[src/rtl/portin_pkg.sv]
// Shared types and defaults for the 1-bit port-link receiver.
package portin_pkg;

  typedef enum logic [1:0] {
    SYNC  = 2'd0,
    IDLE  = 2'd1,
    RECV  = 2'd2,
    DRAIN = 2'd3
  } state_t;

  localparam int unsigned WIDTH_DEF = 32;
  localparam int unsigned CNT_W_DEF = 16;

endpackage

[src/rtl/portin.sv]
// Serial-to-parallel receiver: rebuilds LSB-first WIDTH-bit words from the
// frame_n/valid_n/din link and strobes them into the ingress FIFO.
module portin
  import portin_pkg::*;
#(
  parameter int unsigned WIDTH = WIDTH_DEF,
  parameter int unsigned CNT_W = CNT_W_DEF
) (
  input  logic             clock,
  input  logic             reset,
  input  logic             frame_n,
  input  logic             valid_n,
  input  logic             din,
  input  logic             full,
  output logic [WIDTH-1:0] payload,
  output logic             push,
  output logic             err_short,
  output logic             err_long,
  output logic             drop,
  output logic [CNT_W-1:0] frames_ok
);

  localparam int unsigned CW = $clog2(WIDTH + 1);
  localparam logic [CW-1:0] CNT_FULL = CW'(WIDTH);

  state_t           state_q, state_d;
  logic [CW-1:0]    cnt_q, cnt_d;
  logic [WIDTH-1:0] shift_q, shift_d;
  logic [WIDTH-1:0] payload_q, payload_d;
  logic             push_q, push_d;
  logic             err_short_q, err_short_d;
  logic             err_long_q, err_long_d;
  logic             drop_q, drop_d;
  logic [CNT_W-1:0] frames_ok_q, frames_ok_d;

  // push is a write strobe with no ready: the FIFO reports full, and a good
  // frame ending while full is discarded (drop) instead of stalling the link.
  always_comb begin
    state_d     = state_q;
    cnt_d       = cnt_q;
    shift_d     = shift_q;
    payload_d   = payload_q;
    frames_ok_d = frames_ok_q;
    push_d      = 1'b0;
    err_short_d = 1'b0;
    err_long_d  = 1'b0;
    drop_d      = 1'b0;
    unique case (state_q)
      SYNC: begin
        if (frame_n) state_d = IDLE;
      end
      IDLE: begin
        if (!frame_n) begin
          state_d = RECV;
          shift_d = '0;
          cnt_d   = '0;
          if (!valid_n) begin
            shift_d = WIDTH'(din);
            cnt_d   = CW'(1);
          end
        end
      end
      RECV: begin
        if (frame_n) begin
          state_d = IDLE;
          cnt_d   = '0;
          if (cnt_q == CNT_FULL) begin
            if (full) begin
              drop_d = 1'b1;
            end else begin
              push_d      = 1'b1;
              payload_d   = shift_q;
              frames_ok_d = frames_ok_q + 1'b1;
            end
          end else begin
            err_short_d = 1'b1;
          end
        end else if (!valid_n) begin
          if (cnt_q == CNT_FULL) begin
            err_long_d = 1'b1;
            state_d    = DRAIN;
            cnt_d      = '0;
          end else begin
            // shift is cleared at frame start, so OR-ing places the bit at cnt
            shift_d = shift_q | (WIDTH'(din) << cnt_q);
            cnt_d   = cnt_q + 1'b1;
          end
        end
      end
      DRAIN: begin
        if (frame_n) begin
          state_d = IDLE;
          cnt_d   = '0;
        end
      end
      default: state_d = SYNC;
    endcase
  end

  always_ff @(posedge clock) begin
    if (reset) begin
      state_q     <= SYNC;
      cnt_q       <= '0;
      shift_q     <= '0;
      payload_q   <= '0;
      push_q      <= 1'b0;
      err_short_q <= 1'b0;
      err_long_q  <= 1'b0;
      drop_q      <= 1'b0;
      frames_ok_q <= '0;
    end else begin
      state_q     <= state_d;
      cnt_q       <= cnt_d;
      shift_q     <= shift_d;
      payload_q   <= payload_d;
      push_q      <= push_d;
      err_short_q <= err_short_d;
      err_long_q  <= err_long_d;
      drop_q      <= drop_d;
      frames_ok_q <= frames_ok_d;
    end
  end

  assign payload   = payload_q;
  assign push      = push_q;
  assign err_short = err_short_q;
  assign err_long  = err_long_q;
  assign drop      = drop_q;
  assign frames_ok = frames_ok_q;

endmodule

[config.mk]
export PLATFORM = asap7
export DESIGN_NAME = portin
export DESIGN_NICKNAME = d
export VERILOG_FILES = /design/src/rtl/portin_pkg.sv /design/src/rtl/portin.sv
export SDC_FILE = /design/constraint.sdc
export NUM_CORES = 1
export LEC_CHECK = 0
export ABC_AREA = 1
export BUFFER_PORTS_ARGS = -buffer_cell BUFx2_ASAP7_75t_R
export CORE_ASPECT_RATIO = 2
export CORE_MARGIN = 2.5
export CORE_UTILIZATION = 30
export CORNER = BC
export CTS_BUF_LIST = BUFx8_ASAP7_75t_R BUFx16f_ASAP7_75t_R
export CTS_CLUSTER_SIZE = 40
export DETAILED_ROUTE_END_ITERATION = 7
export PLACE_DENSITY = 0.6
export SKIP_LAST_GASP = 1
export SYNTH_ARGS = -nofsm -noshare
export SYNTH_HDL_FRONTEND = slang
export SYNTH_SLANG_ARGS = --single-unit
[constraint.sdc]
# times in ps, capacitances in fF
create_clock -name clock -period 405 [get_ports clock]
set_input_delay 101.25 -clock clock [delete_from_list [all_inputs] [get_ports clock]]
set_output_delay 101.25 -clock clock [all_outputs]
set_load 0.5 [all_outputs]
==> metrics.yaml, run 1 <==
outcome: "completed"
postSynthRegisterBits: 92
grt-ovfl-total: 0
die_y_um: 25.6
synth-seq-area-share_pct: 42.3
filler_cells_inserted: 1019
io_buffers: 57
syn-mean-instance-area_um2: 0.130
vdd.ir_drop.worst_mv: 3.10
max_freq_mhz: 3500
post-synth-top-area-fraction_pct: 42.3
setup-violations-final: 0
synth_top_area_cell: "DFFHQNx1_ASAP7_75t_R"
grt_setup_unrepaired: "false"
finish.utilization_pct: 35.3
fin_crit_ps: 286
number_of_antenna_diodes: 0
total_placed_instance_area_um2: 69.5
yosys.area_share.adder_pct: 0
finalWirelength_mm: 1.16
start_util_pct: 30.7
p_leak_uw: 0.0408
cts_sinks: 92
holdBufCountCts: 0
timing.critical_path.to_type: "register"
cts_made_buffers: 9
clkSlewWorstSetupHoldPaths_ps: 15
dr.pass1.iters: 5
vias_per_cell: 5.55
worstSetupPathType: "reg -> reg"
post-cts-setup-buffer-count: 0
tightestPinTransition_ps: 119
wire_length_of_the_first_global_routing_pass_mm: 1.88
powerDensity_nw_per_um2: 9720
chipWidth_um: 15.3
final_area_um2: 72.9
syn-num-nets: 494
netlist_top_cells_area: "DFFHQNx1_ASAP7_75t_R 42%, AOI21x1_ASAP7_75t_R 14%, NAND2x1_ASAP7_75t_R 7.7%"
grt_start_max_net_pins: 41
floorplan.core_area_um2: 207
worst_hold_path_type: "reg -> reg"
layout_worst_path_cycle_share_pct: 70.5
placer_congestion_estimate: 0.563
multiInputGateArea_um2: 30.3
detail_route.drc_violations: 0
maxSlewHeadroom_pct: 62.9
post_synth_instance_area_um2: 63.5
ys.warnings.count: 1
global_route_usage_over_all_layers_pct: 3.66
place_hpwl_um: 948
synth.lib_cells_used.distinct: 30
synth_simple_gate_area_share_pct: 24.5
layoutNonFillerInstCount: 689
cts_max_path_buffers: 2
cp-start-kind: "register"
drive_above_1_share_pct: 20.4
cts_htree_levels: 3
nets: 540
ios: 58
route.vias.total: 3822
critical_path.max_fanout: 38
synthesis_to_layout_area_growth_pct: 14.8
compound_cell_area_share_of_the_yosys_netlist_pct: 23.3
avgRoutedWirePerCell_um: 1.69
clk_root_buffer_cell: "BUFx8_ASAP7_75t_R"
cap_viol_max_count: 0
worst_endpoint_data_arrival_time_ps: 325
synth_comb_area_leader: "simple AND/OR/NAND/NOR gates"
skew_ps: 3.11
cp_data_required_time_ps: 444
ant_nets: 0
synthesis.instances: 488
maxSlewViolCount: 0
placed_cells_incl_taps: 673
worst_skew_pair.late_latency_ps: 43
fin_setup_tns_ps: 0
fp.dieArea_um2: 391
synth_xor_xnor_area_share_pct: 0
drt_iter0_drc: 104
first_global_vias: 4015
hold_violations: 0
tritoncts: "built"
post_cts.resized_instances: 0
register_area_um2: 26.8
placementRows: 75
## path summary, 6_finish.rpt
path / from / to / slack [ps] / cells past startpoint
worst max register to register: cnt_q[3] / frames_ok[4] / 119 / 7
worst min register to register: shift_q[20] / shift_q[20] / 36 / 1
worst min-delay path: shift_q[20] / shift_q[20] / 36 / 1
worst max-delay path: cnt_q[3] / frames_ok[4] / 119 / 7
## cells by family (layout without fill, tap and decap cells)
group                  after synthesis  in the layout
AND/OR/NAND/NOR                    155            155
flip-flops                          92             92
buffers and inverters              103            154
AO/OA/AOI/OAI                      138            138
## Yosys cell counts, drive strengths merged
cell type / n
AOI221: 1
OR2: 1
AND2: 8
AND3: 28
NOR3: 3
AOI211: 1
AND5: 2
NOR2: 35
OR4: 6
OA21: 7
AND4: 5
BUF: 24
OAI21: 5
INV: 79
NAND2: 59
NAND3: 8
AOI21: 78
DFFHQN: 92
AO21: 46
## through the flow
stage	hold slack (ps)	power [µW]	setup WS (ps)
floorplan	34.3	427	167
global placement	35.5	424	81.7
detailed placement	35.7	425	77.3
CTS	35.8	714	114
global route	36.4	725	105
finish	35.8	709	119
## cell type report
| class | instances | share of cell area [%] |
|---|---|---|
| multi-input cells | 293 | 41.6 |
| inverters | 79 | 4.88 |
| clock inverters | 5 | 1.62 |
| flip-flops and latches | 92 | 36.8 |
| well taps | 150 | 6.00 |
| repair buffers | 59 | 6.02 |
| clock buffers | 11 | 3.04 |
## placed cells by master (no fill, tap or decap), types with 5 or more instances in the layout
| cell | count |
|---|---|
| AND2x2_ASAP7_75t_R | 6 |
| AND3x1_ASAP7_75t_R | 28 |
| AO21x1_ASAP7_75t_R | 46 |
| AOI21x1_ASAP7_75t_R | 78 |
| BUFx2_ASAP7_75t_R | 57 |
| BUFx8_ASAP7_75t_R | 9 |
| DFFHQNx1_ASAP7_75t_R | 92 |
| INVx1_ASAP7_75t_R | 75 |
| NAND2x1_ASAP7_75t_R | 56 |
| NAND3x1_ASAP7_75t_R | 8 |
| NOR2x1_ASAP7_75t_R | 27 |
| NOR2x2_ASAP7_75t_R | 8 |
| OA21x2_ASAP7_75t_R | 7 |
| OAI21x1_ASAP7_75t_R | 5 |
| OR4x1_ASAP7_75t_R | 6 |
## state kept, by name, indices dropped and copies added, names as in the netlist, 2 cells and up
name       flops
payload       32
shift_q       32
frames_ok     16
cnt_q          6
state_q        2
## layer usage
metal | up-vias | wire (µm) | track usage, %
M6 | 0 | 0 | 0
M1 | 1663 | - | -
M5 | 0 | 22 | 0.841
M7 | - | 0 | 0
M2 | 2014 | 402 | 6.40
M3 | 113 | 642 | 8.51
M4 | 32 | 95 | 1.82
## report_power, final
| group | internal (µW) | leakage (µW) | switching (µW) | total, µW |
|---|---|---|---|---|
| Combinational | 20.1 | 0.0231 | 42.6 | 62.7 |
| Clock | 156 | 0.00246 | 140 | 296 |
| Sequential | 345 | 0.0152 | 4.25 | 350 |
## worst max-delay path, stage by stage (launching register included)
cell and delay, ps:
DFFHQNx1_ASAP7_75t_R 61, INVx2_ASAP7_75t_R 30, NOR2x2_ASAP7_75t_R 13, NAND2x2_ASAP7_75t_R 21
NOR2x2_ASAP7_75t_R 43, INVx3_ASAP7_75t_R 62, OA21x2_ASAP7_75t_R 32, NOR3x1_ASAP7_75t_R 11
(Power assumes the default switching activity.)
==> run 2: changes to the inputs <==
--- a/config.mk
+++ b/config.mk
@@ -5,7 +5,7 @@
 export SDC_FILE = /design/constraint.sdc
 export NUM_CORES = 1
 export LEC_CHECK = 0
-export ABC_AREA = 1
+export ABC_AREA = 0
 export BUFFER_PORTS_ARGS = -buffer_cell BUFx2_ASAP7_75t_R
 export CORE_ASPECT_RATIO = 2
 export CORE_MARGIN = 2.5
@@ -14,7 +14,7 @@
 export CTS_BUF_LIST = BUFx8_ASAP7_75t_R BUFx16f_ASAP7_75t_R
 export CTS_CLUSTER_SIZE = 40
 export DETAILED_ROUTE_END_ITERATION = 7
-export PLACE_DENSITY = 0.6
+export PLACE_DENSITY = 0.61
 export SKIP_LAST_GASP = 1
 export SYNTH_ARGS = -nofsm -noshare
 export SYNTH_HDL_FRONTEND = slang
==> constraint.sdc (replaced) <==
# times in ps, capacitances in fF
create_clock -name clock -period 240 [get_ports clock]
set_input_delay 60 -clock clock [delete_from_list [all_inputs] [get_ports clock]]
set_output_delay 60 -clock clock [all_outputs]
set_load 0.5 [all_outputs]
==> metrics.yaml, run 2 <==
grt_start_max_net_pins: 58
fin_crit_ps: 216
placementRows: 72
first_global_vias: 3507
cp-start-kind: "register"
worst_hold_path_type: "in -> reg"
post_synth_instance_area_um2: 58.2
finalWirelength_mm: 1.15
fin_setup_tns_ps: 0
fp.dieArea_um2: 367
layoutNonFillerInstCount: 640
internal_power_uw: 863
layout_worst_path_cycle_share_pct: 89.8
number_of_antenna_diodes: 0
worstPathBufferInverterCount: 2
synth_common_cells: "92 x DFFHQNx1_ASAP7_75t_R, 67 x INVx1_ASAP7_75t_R, 41 x NAND2x1_ASAP7_75t_R"
gr-usage-m2_pct: 6.82
die_y_um: 24.7
rrSetupSlack_ps: 24
postSynth.asyncResetShare_pct: 0
setup-violations-final: 0
crit_path_cell_trace: "INVx1, OR5x1, BUFx6f, OR5x1, OAI21x1, AND3x2"
tritoncts: "built"
use_m3_pct: 8.44
startpoint: "cnt_q[3]"
most_utilized_layer_in_the_global_route_result: "M3"
route.vias.total: 3768
maxSlewViolCount: 0
critPathMaxStageDelay_ps: 50
drt_iter0_drc: 82
final_area_um2: 68.2
critical_path.max_fanout: 19
nets: 497
tightestPinTransition_ps: 81.6
place_hpwl_um: 912
post_cts.resized_instances: 0
clkSlewWorstSetupHoldPaths_ps: 15
cap_viol_max_count: 0
global_route_usage_over_all_layers_pct: 3.81
hp-start: "full"
placer_congestion_estimate: 0.555
postSynthRegisterBits: 92
holdBufCountCts: 0
syn-mean-instance-area_um2: 0.134
total_placed_instance_area_um2: 65.5
cp_slowest_cell: "DFFHQNx1_ASAP7_75t_R"
synthesis_to_layout_area_growth_pct: 17.2
cp_data_required_time_ps: 274
maxSlewHeadroom_pct: 74.5
grt.m4_usage_pct: 1.63
worstSetupPathType: "reg -> reg"
critical-path-top-cell-by-count: "OR5x1_ASAP7_75t_R"
critical-path-top-delay-family: "simple AND/OR/NAND/NOR gates"
timing.critical_path.to_type: "register"
power_switching_uw: 242
pwr-share-comb_pct: 3.6
cts_max_path_buffers: 2
avgRoutedWirePerCell_um: 1.79
cts_htree_levels: 3
placed_cells_incl_taps: 624
dr.pass1.iters: 4
cts_sinks: 92
switching_fraction_pct: 21.9
grt_setup_unrepaired: "false"
clock_power_share_pct: 43.9
post-synth-top-area-fraction_pct: 46.1
start_util_pct: 30.6
seq_power_share_pct: 52.6
detail_route.drc_violations: 0
ios: 58
skew_ps: 2.69
netlist_top_cells_area: "DFFHQNx1_ASAP7_75t_R 46%, OA211x2_ASAP7_75t_R 6.8%, NAND2x1_ASAP7_75t_R 6.2%"
synth_most_common_cell: "DFFHQNx1_ASAP7_75t_R"
most-common-layout-cells: "92 x DFFHQNx1_ASAP7_75t_R, 68 x INVx1_ASAP7_75t_R, 57 x BUFx2_ASAP7_75t_R"
worst_skew_pair.late_latency_ps: 42
drive_above_1_share_pct: 34.7
outcome: "completed"
wire_length_of_the_first_global_routing_pass_mm: 1.82
hold_violations: 0
max_freq_mhz: 4640
synth-main-ff-cell: "DFFHQNx1_ASAP7_75t_R"
final_common_cell: "DFFHQNx1_ASAP7_75t_R"
io_buffers: 57
floorplan.core_area_um2: 190
post-cts-setup-buffer-count: 0
grt-ovfl-total: 0
reg2reg_from: "cnt_q[3]"
p_leak_uw: 0.0447
ys.warnings.count: 1
vdd.ir_drop.worst_mv: 4.64
cts_made_buffers: 9
synth_top_area_cell: "DFFHQNx1_ASAP7_75t_R"
synthesis.instances: 435
worst_endpoint_data_arrival_time_ps: 250
synth-seq-area-share_pct: 46.1
syn-num-nets: 441
chipWidth_um: 14.9
clk_root_buffer_cell: "BUFx8_ASAP7_75t_R"
powerDensity_nw_per_um2: 16200
synth.lib_cells_used.distinct: 31
vias_per_cell: 5.89
ant_nets: 0
## run 2: path summary, 6_finish.rpt
check / endpoint / cells past startpoint
hold reg to reg: shift_q[7] / 1
hold / removal: drop / 2
setup reg to reg: frames_ok[15] / 6
setup / recovery: frames_ok[15] / 6
## run 2: through the flow
| stage | total power (µW) | hold WS, ps | util (%) | setup WS, ps |
|---|---|---|---|---|
| 4_1_cts | 1110 | 30.4 | 35.9 | 25.4 |
| 2_1_floorplan | 635 | 36.8 | - | 16.0 |
| 3_5_place_dp | 640 | 37.9 | 34.5 | 11.2 |
| 5_1_grt | 1130 | 31.0 | 35.9 | 17.2 |
| 3_3_place_gp | 640 | 37.7 | 34.5 | 11.7 |
| 6_report | 1110 | 32.4 | 35.9 | 24.5 |
## run 2: cell type report
cell class                      instances  area, µm²
Clock buffer                           12       2.39
Clock inverter                          4      0.306
Fill cell                             953        122
Inverter                               68       2.99
Multi-Input combinational cell        249       25.9
Sequential cell                        92       26.8
Tap cell                              144       4.20
Timing Repair Buffer                   71       5.67
## run 2: cells by family after synthesis
family | Yosys count | share of synthesized area, %
AND/OR/NAND/NOR | 147 | 23.2
buffers and inverters | 94 | 9.52
AO/OA/AOI/OAI | 93 | 18.6
flip-flops | 92 | 46.1
XOR/XNOR | 9 | 2.53
## run 2: power groups by stage
| stage | clock network [µW] | logic (µW) | registers [µW] |
|---|---|---|---|
| 2_1_floorplan | 0 | 35.5 | 600 |
| 3_3_place_gp | 0 | 39.0 | 601 |
| 3_5_place_dp | 0 | 39.3 | 601 |
| 4_1_cts | 493 | 39.5 | 581 |
| 5_1_grt | 508 | 41.2 | 581 |
| 6_report | 485 | 39.2 | 581 |
## run 2: worst reg2reg max path, stage by stage (launching register included)
cell                  delay (ps)
DFFHQNx1_ASAP7_75t_R          50
INVx1_ASAP7_75t_R             20
OR5x1_ASAP7_75t_R             37
BUFx6f_ASAP7_75t_R            18
OR5x1_ASAP7_75t_R             50
OAI21x1_ASAP7_75t_R           13
AND3x2_ASAP7_75t_R            21
## run 2: layer usage
metal | wire length [µm] | vias to the layer above
M5 | 37 | 0
M1 | - | 1575
M7 | 0 | -
M2 | 405 | 2033
M4 | 88 | 35
M6 | 0 | 0
M3 | 616 | 125
==> run 3: changes to the inputs <==
--- a/config.mk
+++ b/config.mk
@@ -9,12 +9,13 @@
 export BUFFER_PORTS_ARGS = -buffer_cell BUFx2_ASAP7_75t_R
 export CORE_ASPECT_RATIO = 2
 export CORE_MARGIN = 2.5
-export CORE_UTILIZATION = 30
+export CORE_UTILIZATION = 49
 export CORNER = BC
 export CTS_BUF_LIST = BUFx8_ASAP7_75t_R BUFx16f_ASAP7_75t_R
 export CTS_CLUSTER_SIZE = 40
 export DETAILED_ROUTE_END_ITERATION = 7
-export PLACE_DENSITY = 0.61
+export GPL_ROUTABILITY_DRIVEN = 0
+export PLACE_DENSITY = 0.85
 export SKIP_LAST_GASP = 1
 export SYNTH_ARGS = -nofsm -noshare
 export SYNTH_HDL_FRONTEND = slang
==> constraint.sdc (replaced) <==
# times in ps, capacitances in fF
create_clock -name clock -period 175 [get_ports clock]
set_input_delay 43.75 -clock clock [delete_from_list [all_inputs] [get_ports clock]]
set_output_delay 43.75 -clock clock [all_outputs]
set_load 0.5 [all_outputs]
==> metrics.yaml, run 3 (synthesis results as in run 2) <==
outcome: "complete, but fails checks"
violated_checks: "setup timing"
global_route_usage_over_all_layers_pct: 5.68
holdBufCountCts: 0
worst-r2r-cell-count: 6
worst_skew_pair.late_latency_ps: 41
drive_above_1_share_pct: 43.8
synthesis_to_layout_area_growth_pct: 27.4
timing.critical_path.to_type: "register"
drt_iter0_drc: 95
reg2reg_from: "cnt_q[1]"
wire_length_of_the_first_global_routing_pass_mm: 1.92
place_hpwl_um: 948
floorplan.core_area_um2: 116
worstSetupPathType: "reg -> reg"
first_global_vias: 4038
cap_viol_max_count: 0
chipWidth_um: 12.7
ant_nets: 0
critPathMaxStageDelay_ps: 50
hold_path_end: "drop"
hp-start: "full"
rrSetupSlack_ps: -24
worst_endpoint_data_arrival_time_ps: 233
m4RoutedLength_um: 128
cts_sinks: 92
fp.dieArea_um2: 259
finalWirelength_mm: 1.26
top_layer: "M5"
dr.pass1.iters: 4
clkSlewWorstSetupHoldPaths_ps: 14
cp_data_required_time_ps: 209
cts_max_path_buffers: 2
fin_setup_tns_ps: -892
tritoncts: "built"
p_leak_uw: 0.0543
regToRegEndpoint: "frames_ok[4]"
cp_slowest_cell: "DFFHQNx2_ASAP7_75t_R"
start_util_pct: 50.2
critical-path-top-cell-by-count: "OR5x1_ASAP7_75t_R"
ios: 58
clk_root_buffer_cell: "BUFx8_ASAP7_75t_R"
pre_cts_slack_ps: -37.6
hold_critical_path_depth: 3
crit_path_cell_trace: "NAND2x2, OR5x1, BUFx6f, OR5x1, XNOR2x2, AND2x2"
final_common_cell: "DFFHQNx1_ASAP7_75t_R"
layout_worst_path_cycle_share_pct: 113
grt_start_max_net_pins: 31
fin_crit_ps: 199
number_of_antenna_diodes: 0
io_buffers: 57
detail_route.drc_violations: 0
fin_worst_hold_slack_ps: 27.9
maxSlewViolCount: 0
layoutNonFillerInstCount: 669
dr_wl_m3_um: 723
max_freq_mhz: 5040
route.vias.total: 4240
maxSlewHeadroom_pct: 84.6
skew_ps: 2.40
most-common-layout-cells: "89 x DFFHQNx1_ASAP7_75t_R, 66 x INVx1_ASAP7_75t_R, 59 x BUFx2_ASAP7_75t_R"
die_y_um: 20.4
placed_cells_incl_taps: 634
cp-start-kind: "register"
setup-violations-final: 65
nets: 558
worst_hold_path_type: "in -> reg"
placementRows: 56
cts_htree_levels: 3
vias_per_cell: 6.34
m2_length_um: 362
grt-ovfl-total: 0
powerDensity_nw_per_um2: 19700
vdd.ir_drop.worst_mv: 6.47
grt_setup_unrepaired: "true"
cts_made_buffers: 9
hold_violations: 0
avgRoutedWirePerCell_um: 1.89
critical_path.max_fanout: 8
postLayoutSetupSlackWorst_ps: -23.6
tightestPinTransition_ps: 49.2
## run 3: changes by cell type in the layout (fill, tap and decap cells not counted), sizes merged
cell,change
BUF,+57
AND3,+1
INV,+2
AO21,+1
## run 3: repair_timing
item	CTS	global route
setup buffers	7	4
cloned	2	6
pin swaps	14	21
resized for setup	5	26
setup endpoints to repair	63	77
## run 3: layer usage
layer,vias up,GRT usage [%]
M1,1699,-
M2,2278,8.57
M3,212,14.1
M4,51,3.08
M5,0,1.48
M6,0,0
M7,-,0
## run 3: worst max-delay path by stage
stage | start | to | slack (ps) | cells past startpoint
after floorplan | frames_ok[1] | frames_ok[15] | -30 | 5
after global placement | frame_n | frames_ok[15] | -35 | 7
after detailed placement | frame_n | frames_ok[15] | -38 | 7
after CTS | cnt_q[1] | frames_ok[4] | -20 | 6
after global routing | cnt_q[1] | frames_ok[4] | -26 | 6
final | cnt_q[1] | frames_ok[4] | -24 | 6
## run 3: report_power, final
part,internal [µW],switching [µW],leakage [µW]
Sequential,794,1.94,0.0153
Combinational,29.9,44.6,0.0370
Clock,302,291,0.00201
## run 3: per-stage QoR
| step | util (%) | cell area (µm²) | power (µW) |
|---|---|---|---|
| final | 64.0 | 74.2 | 1460 |
| after global routing | 64.0 | 74.2 | 1490 |
| after global placement | 59.3 | 68.8 | 890 |
| after CTS | 62.2 | 72.1 | 1460 |
| after detailed placement | 59.3 | 68.8 | 891 |
| after floorplan | - | 59.1 | 875 |
## run 3: cell type report
class	count	area (µm²)
fillers	563	41.7
well taps	112	3.27
flip-flops and latches	92	26.9
clock buffers	10	1.90
clock inverters	6	0.452
inverters	68	3.11
multi-input cells	251	26.7
repair buffers	130	11.9
## run 3: critical path: cells and delay by family (launching register included)
| kind | cells | cell delay [ps] |
|---|---|---|
| xor gates and xnor gates | 1 | 22 |
| DFF | 1 | 50 |
| and+or+nand+nor | 4 | 94 |
| buffers and inverters | 1 | 21 |
